`src/rtl/aes_round_ctrl.sv`:
```
// AES-128 round sequencer: holds the cipher state and walks the shared step units and the
// round-key source through the initial key addition and ten rounds.
module aes_round_ctrl #(
  parameter int TIMEOUT_CYC = 64,
  parameter int CNT_W       = 7
) (
  input  logic         clk,
  input  logic         rst_n,
  input  logic         in_valid,
  output logic         in_ready,
  input  logic [127:0] in_data,
  output logic         out_valid,
  input  logic         out_ready,
  output logic [127:0] out_data,
  output logic [127:0] op_mat,
  output logic         sub_go,
  output logic         shift_go,
  output logic         mix_go,
  output logic         ark_go,
  input  logic         sub_done,
  input  logic         shift_done,
  input  logic         mix_done,
  input  logic         ark_done,
  input  logic [127:0] sub_res,
  input  logic [127:0] shift_res,
  input  logic [127:0] mix_res,
  input  logic [127:0] ark_res,
  output logic         key_req,
  output logic [3:0]   key_idx,
  input  logic         key_valid,
  input  logic [127:0] key_in,
  output logic [127:0] rk_mat,
  output logic [3:0]   round_idx,
  output logic         busy,
  output logic         err
);

  localparam int               DATA_W     = 128;
  localparam logic [3:0]       LAST_ROUND = 4'd10;
  localparam logic [CNT_W-1:0] TMO_LAST   = CNT_W'(TIMEOUT_CYC - 1);

  typedef enum logic [2:0] {
    S_IDLE, S_KEY, S_ARK, S_SUB, S_SHIFT, S_MIX, S_OUT, S_ERR
  } state_t;

  state_t            state;
  logic              wait_ph;
  logic [CNT_W-1:0]  tmo_cnt;
  logic [DATA_W-1:0] st;
  logic              step_done;
  logic [DATA_W-1:0] step_res;

  assign op_mat   = st;
  assign out_data = st;

  // Only the response of the unit owning the current phase is ever looked at.
  always_comb begin
    step_done = 1'b0;
    step_res  = ark_res;
    case (state)
      S_KEY:   begin step_done = key_valid;  step_res = key_in;    end
      S_ARK:   begin step_done = ark_done;   step_res = ark_res;   end
      S_SUB:   begin step_done = sub_done;   step_res = sub_res;   end
      S_SHIFT: begin step_done = shift_done; step_res = shift_res; end
      S_MIX:   begin step_done = mix_done;   step_res = mix_res;   end
      default: ;
    endcase
  end

  always_ff @(posedge clk or negedge rst_n) begin
    if (!rst_n) begin
      state     <= S_IDLE;
      wait_ph   <= 1'b0;
      tmo_cnt   <= '0;
      st        <= '0;
      rk_mat    <= '0;
      in_ready  <= 1'b0;
      out_valid <= 1'b0;
      sub_go    <= 1'b0;
      shift_go  <= 1'b0;
      mix_go    <= 1'b0;
      ark_go    <= 1'b0;
      key_req   <= 1'b0;
      key_idx   <= '0;
      round_idx <= '0;
      busy      <= 1'b0;
      err       <= 1'b0;
    end else begin
      sub_go   <= 1'b0;
      shift_go <= 1'b0;
      mix_go   <= 1'b0;
      ark_go   <= 1'b0;
      key_req  <= 1'b0;
      case (state)
        S_IDLE: begin
          if (in_valid && in_ready) begin
            st        <= in_data;
            round_idx <= '0;
            busy      <= 1'b1;
            in_ready  <= 1'b0;
            state     <= S_KEY;
            wait_ph   <= 1'b0;
            key_req   <= 1'b1;
            key_idx   <= '0;
          end else begin
            in_ready <= 1'b1;
          end
        end
        S_KEY, S_ARK, S_SUB, S_SHIFT, S_MIX: begin
          if (!wait_ph) begin
            wait_ph <= 1'b1;
            tmo_cnt <= '0;
          end else if (step_done) begin
            wait_ph <= 1'b0;
            tmo_cnt <= '0;
            if (state == S_KEY) rk_mat <= step_res;
            else                st     <= step_res;
            case (state)
              S_KEY: begin
                state  <= S_ARK;
                ark_go <= 1'b1;
              end
              S_ARK: begin
                if (round_idx == LAST_ROUND) begin
                  state <= S_OUT;
                end else begin
                  round_idx <= round_idx + 4'd1;
                  state     <= S_SUB;
                  sub_go    <= 1'b1;
                end
              end
              S_SUB: begin
                state    <= S_SHIFT;
                shift_go <= 1'b1;
              end
              S_SHIFT: begin
                // The final round has no MixColumns step.
                if (round_idx == LAST_ROUND) begin
                  state   <= S_KEY;
                  key_req <= 1'b1;
                  key_idx <= round_idx;
                end else begin
                  state  <= S_MIX;
                  mix_go <= 1'b1;
                end
              end
              default: begin
                state   <= S_KEY;
                key_req <= 1'b1;
                key_idx <= round_idx;
              end
            endcase
          end else if (tmo_cnt == TMO_LAST) begin
            state   <= S_ERR;
            wait_ph <= 1'b0;
            err     <= 1'b1;
            busy    <= 1'b0;
          end else begin
            tmo_cnt <= tmo_cnt + 1'b1;
          end
        end
        S_OUT: begin
          if (!out_valid) begin
            out_valid <= 1'b1;
          end else if (out_ready) begin
            out_valid <= 1'b0;
            busy      <= 1'b0;
            in_ready  <= 1'b1;
            state     <= S_IDLE;
          end
        end
        S_ERR: begin
          state    <= S_IDLE;
          in_ready <= 1'b1;
        end
        default: state <= S_IDLE;
      endcase
    end
  end

endmodule

```
`config.mk`:
```
export PLATFORM = ihp-sg13g2
export DESIGN_NAME = aes_round_ctrl
export DESIGN_NICKNAME = d
export VERILOG_FILES = /design/src/rtl/aes_round_ctrl.sv
export SDC_FILE = /design/constraint.sdc
export NUM_CORES = 1
export LEC_CHECK = 0
export ABC_AREA = 1
export BUFFER_PORTS_ARGS = -buffer_cell sg13g2_buf_2
export CAP_MARGIN = 20
export CORE_AREA = 30 30 371 374
export CTS_BUF_LIST = sg13g2_buf_4 sg13g2_buf_8
export DETAILED_ROUTE_END_ITERATION = 10
export DIE_AREA = 0 0 401 404
export PLACE_DENSITY_LB_ADDON = 0.05
export SLEW_MARGIN = 30
export SYNTH_ARGS = -nofsm -noshare
export SYNTH_HDL_FRONTEND = slang
export SYNTH_SLANG_ARGS = --single-unit
```
`constraint.sdc`:
```
create_clock -name clk -period 2.7 [get_ports clk]
set_clock_uncertainty 0.1 [all_clocks]
set_input_delay 0.27 -clock clk [delete_from_list [all_inputs] [get_ports clk]]
set_output_delay 0.27 -clock clk [all_outputs]
set_load 0.05 [all_outputs]
```
; ---- After elaboration in Yosys (flattened, before gate mapping)
; Cells that the tools add are included.
[totals]
regBits = 284
input_bits = 777
wordCells = 131
output_inout_bits = 401
[op_classes]
n_mux = 72
n_eq_ne = 23
addsub = 2
bitwise_logic = 1
reduce_logical = 17
[op_table]
columns = operator, count
row1 = two-way mux 128 bit, 4
row2 = case mux 128 bit (4 select lines), 1
row3 = case mux 128 bit (2 select lines), 1
row4 = two-way mux 1 bit, 36
row5 = two-way mux 4 bit, 8
row6 = two-way mux 3 bit, 8
row7 = case mux 3 bit (4 select lines), 2
row8 = case mux 4 bit (2 select lines), 3
row9 = "!= test 2 bit, second input constant", 11
row10 = two-way mux 7 bit, 3
row11 = "== test 3 bit, second input constant", 4
row12 = AND reduction 6 bit, 2
row13 = AND reduction 5 bit, 2
row14 = "!= test 3 bit, second input constant", 3
row15 = AND reduction 4 bit, 2
row16 = "adder 7 x 1 -> 7 bit, second input constant", 1
row17 = "== test 7 x 6 -> 1 bit, second input constant", 1
row18 = AND reduction 7 bit, 1
row19 = "== test 3 x 2 -> 1 bit, second input constant", 2
row20 = case mux 1 bit (2 select lines), 3
row21 = case mux 1 bit (3 select lines), 2
row22 = nonzero test 3 bit, 2
row23 = case mux 1 bit (5 select lines), 1
row24 = OR reduction 5 bit, 1
row25 = 10 further kinds, 11

; ---- Depth between registers and ports, before layout
[depth]
word_depth = 6
depth_mapped = 16
ltp_nobuf = 11

; ---- Worst setup path after synthesis
; No wires, ideal clock.
[synth_timing]
kind = register to register
start = register in_ready
end = register st[58], in the netlist op_mat[58]
n_path_buf = 4
required_ps = 2482
period_less_slack_ps = 1430
setup_ps = 118
stages_incl_launch_ff = 13
arrival_time_ps = 1212
path_slack_ps = 1270
path_cell_list = dfrbpq_1 nand2_1 a21oi_1 nor2_2 nor2_2 buf_8 nand2_1 nor2b_2 buf_8 buf_16 buf_8 nand2_2 nand2_1
[synth_between]
elab_chain_cells = 3
[synth_lines]
columns = item, line
row1 = from (decl), 10  ; output logic in_ready,
row2 = from (signal assigned), 77  ; in_ready <= 1'b0;
row3 = from (signal assigned), 100  ; in_ready <= 1'b0;
row4 = from (signal assigned), 106  ; in_ready <= 1'b1;
row5 = logical AND 1 bit, 96  ; if (in_valid && in_ready) begin
row6 = != test 2 bit (no source line), --
row7 = AND reduction 5 bit (no source line), --
row8 = to (signal assigned), 97  ; st <= in_data;
row9 = to (signal assigned), 117  ; else st <= step_res;
row10 = to (decl), 49  ; logic [DATA_W-1:0] st;
; No other way between the ends.
; A chain may end at the register's enable or synchronous reset.

; ---- Final worst setup path
[layout_timing]
start = register state[2]
end = register st[45], in the netlist op_mat[45]
[layout_between]
elab_chain_cells = 6
elab_cells_between_ends = 19
cone_classes = 9 x eq/ne / 6 x mux / 4 x reduce/logical
[layout_lines]
columns = item, line
row1 = from (decl), 46  ; state_t state;
row2 = from (signal assigned), 72  ; state <= S_IDLE;
row3 = from (signal assigned), 101  ; state <= S_KEY;
row4 = from (signal assigned), 120  ; state <= S_ARK;
row5 = "== test 3 bit, or another cell as far along", "60, 94"
row6 = case mux 128 bit (4 select lines), 60  ; case (state)
row7 = two-way mux 128 bit, 116  ; if (state == S_KEY) rk_mat <= step_res;
row8 = two-way mux 128 bit, 113  ; end else if (step_done) begin
row9 = two-way mux 128 bit, 110  ; if (!wait_ph) begin
row10 = case mux 128 bit (2 select lines), 94  ; case (state)
; Several ways; a longest one is shown, not always the timed one. The select of a mux whose other input is x is not followed.

==> results_dict.tcl <==
set metrics [dict create \
    wl_per_cell_um 47.1 \
    min_from "in_data[49]" \
    row_count 90 \
    route.detailed.drc 0 \
    ant_nets 0 \
    design_area_um2 44400 \
    min_period_ns 2.27 \
    numPortBuffers 1177 \
    grt.overflow.total 0 \
    synth_compound_area_share_pct 10.4 \
    grt_max_degree 9 \
    syn_nets 3459 \
    finalHoldViolations 0 \
    worstHoldPathCells 5 \
    layout-drive-gt1-share_pct 33.5 \
    r2r_setup_slack_ns 0.43 \
    timing.slew.headroom_pct 78.7 \
    critPathMostFrequentCell "buf_1" \
    pin_count 1178 \
    muxShareOfSynthArea_pct 0 \
    cp_top_family "buffers and inverters" \
    setup_viol 0 \
    antenna_found_initial 2 \
    nFillCells 8010 \
    clockBufferDepth 3 \
    synth_comb_area_leader "simple AND/OR/NAND/NOR gates" \
    ys.flop_type "dfrbpq_1" \
    ys_seq_elements 284 \
    fin_tns_setup_ns 0 \
    yosysSeqAreaShare_pct 41.0 \
    tightest_slew_ns 0.533 \
    worstPathCellList "buf_1, nand2_2, nor2_2, buf_1, buf_1, buf_1, buf_1, nand2_1, o21ai_1, nor2_1, a21oi_1, nand2_1, nand2_1" \
    fanout_violations 0 \
    whs_endpoint "op_mat[49]" \
    crit_buf_inv 5 \
    crit_fanout 8 \
    final_nets 4685 \
    syn-cell-area_um2 33900 \
    yosys_warnings 1 \
    synthXorXnorAreaFrac_pct 0.128 \
    root_buffer "buf_8" \
    clkTransAtPathRegs_ns 0.03 \
    critPathSlowestCell "buf_1" \
    critPathLaunchType "flip-flop" \
    grt_pass1_wl_mm 236 \
    critPathKind "reg2reg" \
    grt_pass1_vias 23351 \
    cts_hold_buffers 0 \
    postLayoutCoreUtil_pct 38.4 \
    postCtsSetupRepairBufs 0 \
    rsz0062_at_grt "no" \
    cp.required_ns 2.80 \
    power.density_nw_per_um2 661 \
    cts_made_buffers 45 \
    cp.arrival_ns 2.37 \
    cts_tree "done" \
    status "finished clean" \
    timing.rr.start "state[2]" \
    max_freq_ghz 0.441 \
    fin_crit_sh_pct 84.1 \
    gp_congestion 0.664 \
    drv_slew 0 \
    netlist_instances 2682 \
    max_stage_delay_ns 0.31 \
    cts_resized 0 \
    synth.distinct_cells 29 \
    area_growth_pct 31.1 \
    dieArea_um2 162000 \
    syn_area_per_cell_um2 12.6 \
    r2r_cells 13 \
    die_h_um 404 \
    vdd_drop_max_v 0.0187 \
    drtIter0Drc 1466 \
    avgViaCountPerCell 5.73 \
    antennaDiodeCount 0 \
    dr.pass1.iters 4 \
    clk_latency_ns 0.33 \
    p_leak_nw 4620 \
    track_usage_pct 14.1 \
    die_x_um 401 \
    hold_class "in2reg" \
    hpwl_mm 165 \
    nWellTaps 0 \
    synth-simple-area-share_pct 35.3 \
    routed_wl_mm 184 \
    num_vias 22407 \
    clock-sinks 284 \
    initial_utilization_pct 29.3 \
    worstSetupEndpointType "flip-flop" \
    placed_area_um2 43200 \
    r2r_end "op_mat[45]" \
    drv_cap 0 \
    htree_num_levels 3 \
    coreArea_um2 116000 \
]
-- synth_stat cells (all sizes together) (2+ instances only) --
| library cell | number | share of area, % |
|---|---|---|
| nand3 | 140 | 3.7 |
| nor2b | 37 | 1.0 |
| a22oi | 14 | 0.45 |
| inv | 133 | 2.2 |
| a21oi | 141 | 3.8 |
| dfrbpq | 284 | 41 |
| nand2b | 4 | 0.11 |
| nor3 | 6 | 0.22 |
| xnor2 | 2 | 0.086 |
| nand4 | 8 | 0.26 |
| o21ai | 231 | 6.2 |
| buf | 304 | 11 |
| nand2 | 1116 | 24 |
| nor2 | 257 | 5.6 |
-- metal layers --
layer	track usage (%)	wire length, um
Metal5	0	83
Metal4	0.174	4670
Metal3	24.7	89100
Metal2	32.1	90400
-- worst reg2reg max path, stage by stage (launching register included) --
cell and delay (ns):
dfrbpq_1 0.20, buf_1 0.19, nand2_2 0.09, nor2_2 0.17, buf_1 0.26, buf_1 0.31
buf_1 0.21, buf_1 0.18, nand2_1 0.08, o21ai_1 0.05, nor2_1 0.09, a21oi_1 0.11
nand2_1 0.07, nand2_1 0.03
-- layout make-up --
class	instances	area, um2	area share [%]
inverter	133	748	1.68
clock buffer	49	1160	2.60
clock inverter	3	18.1	0.0408
multi-input combinational	1961	15600	35.0
sequential	284	13900	31.3
timing repair buffer	1483	13000	29.3
-- report_power, final --
group | switching [mW] | internal [mW]
sequential | 1.21 | 8.68
clock | 1.19 | 1.34
combinational | 12.4 | 4.55
total | 14.8 | 14.6
-- stage by stage --
stage          power [mW]  hold slack, ns  worst slack, ns  instances
6_report             29.4          0.0980            0.430       3913
5_1_grt              31.1          0.0405            0.190       3913
4_1_cts              29.4          0.0452            0.363       3913
2_1_floorplan        21.6           0.156             1.27       2682
3_5_place_dp         26.9           0.173            0.386       3861
3_3_place_gp         26.9           0.164            0.425       3861
-- flip-flops by register name (all words and copies together), names as in the netlist --
name       count
op_mat       128
err            1
in_ready       1
key_idx        4
tmo_cnt        7
ark_go         1
mix_go         1
state          3
out_valid      1
sub_go         1
rk_mat       128
busy           1
round_idx      4
wait_ph        1
shift_go       1
key_req        1
-- layout by cell type, fill, tap and decap left out --
cell and instances:
xor2_1 1, nor3_1 3, nand2_2 39, nand2_1 1077, and2_1 1, inv_4 4, dfrbpq_1 284, a22oi_1 14
buf_1 277, inv_1 130, xnor2_1 2, nor2_1 250, inv_2 2, o21ai_1 231, nor2b_1 36, buf_8 53
nor2b_2 1, nor2_2 7, nand4_1 8, nand3b_1 1, a21oi_1 141, buf_2 1198, nand2b_1 4, or2_1 1
a21o_1 1, buf_4 4, nand3_1 140, nor3_2 3
-- how the worst max path moves through the flow --
stage	from	to	slack, ns	cells after the start
floorplan	in_ready	op_mat[58]	1.27	12
global placement	state[2]	op_mat[94]	0.42	13
detailed placement	state[2]	op_mat[70]	0.39	13
CTS	state[2]	op_mat[92]	0.36	13
global route	state[1]	op_mat[72]	0.19	12
finish	state[2]	op_mat[45]	0.43	13
-- cells by family after synthesis --
kind of cell / Yosys count
AO/OA/AOI/OAI: 387
flip-flops: 284
XOR/XNOR: 3
buffers and inverters: 437
AND/OR/NAND/NOR: 1571
No activity file was read; power rests on OpenSTA's default activity.
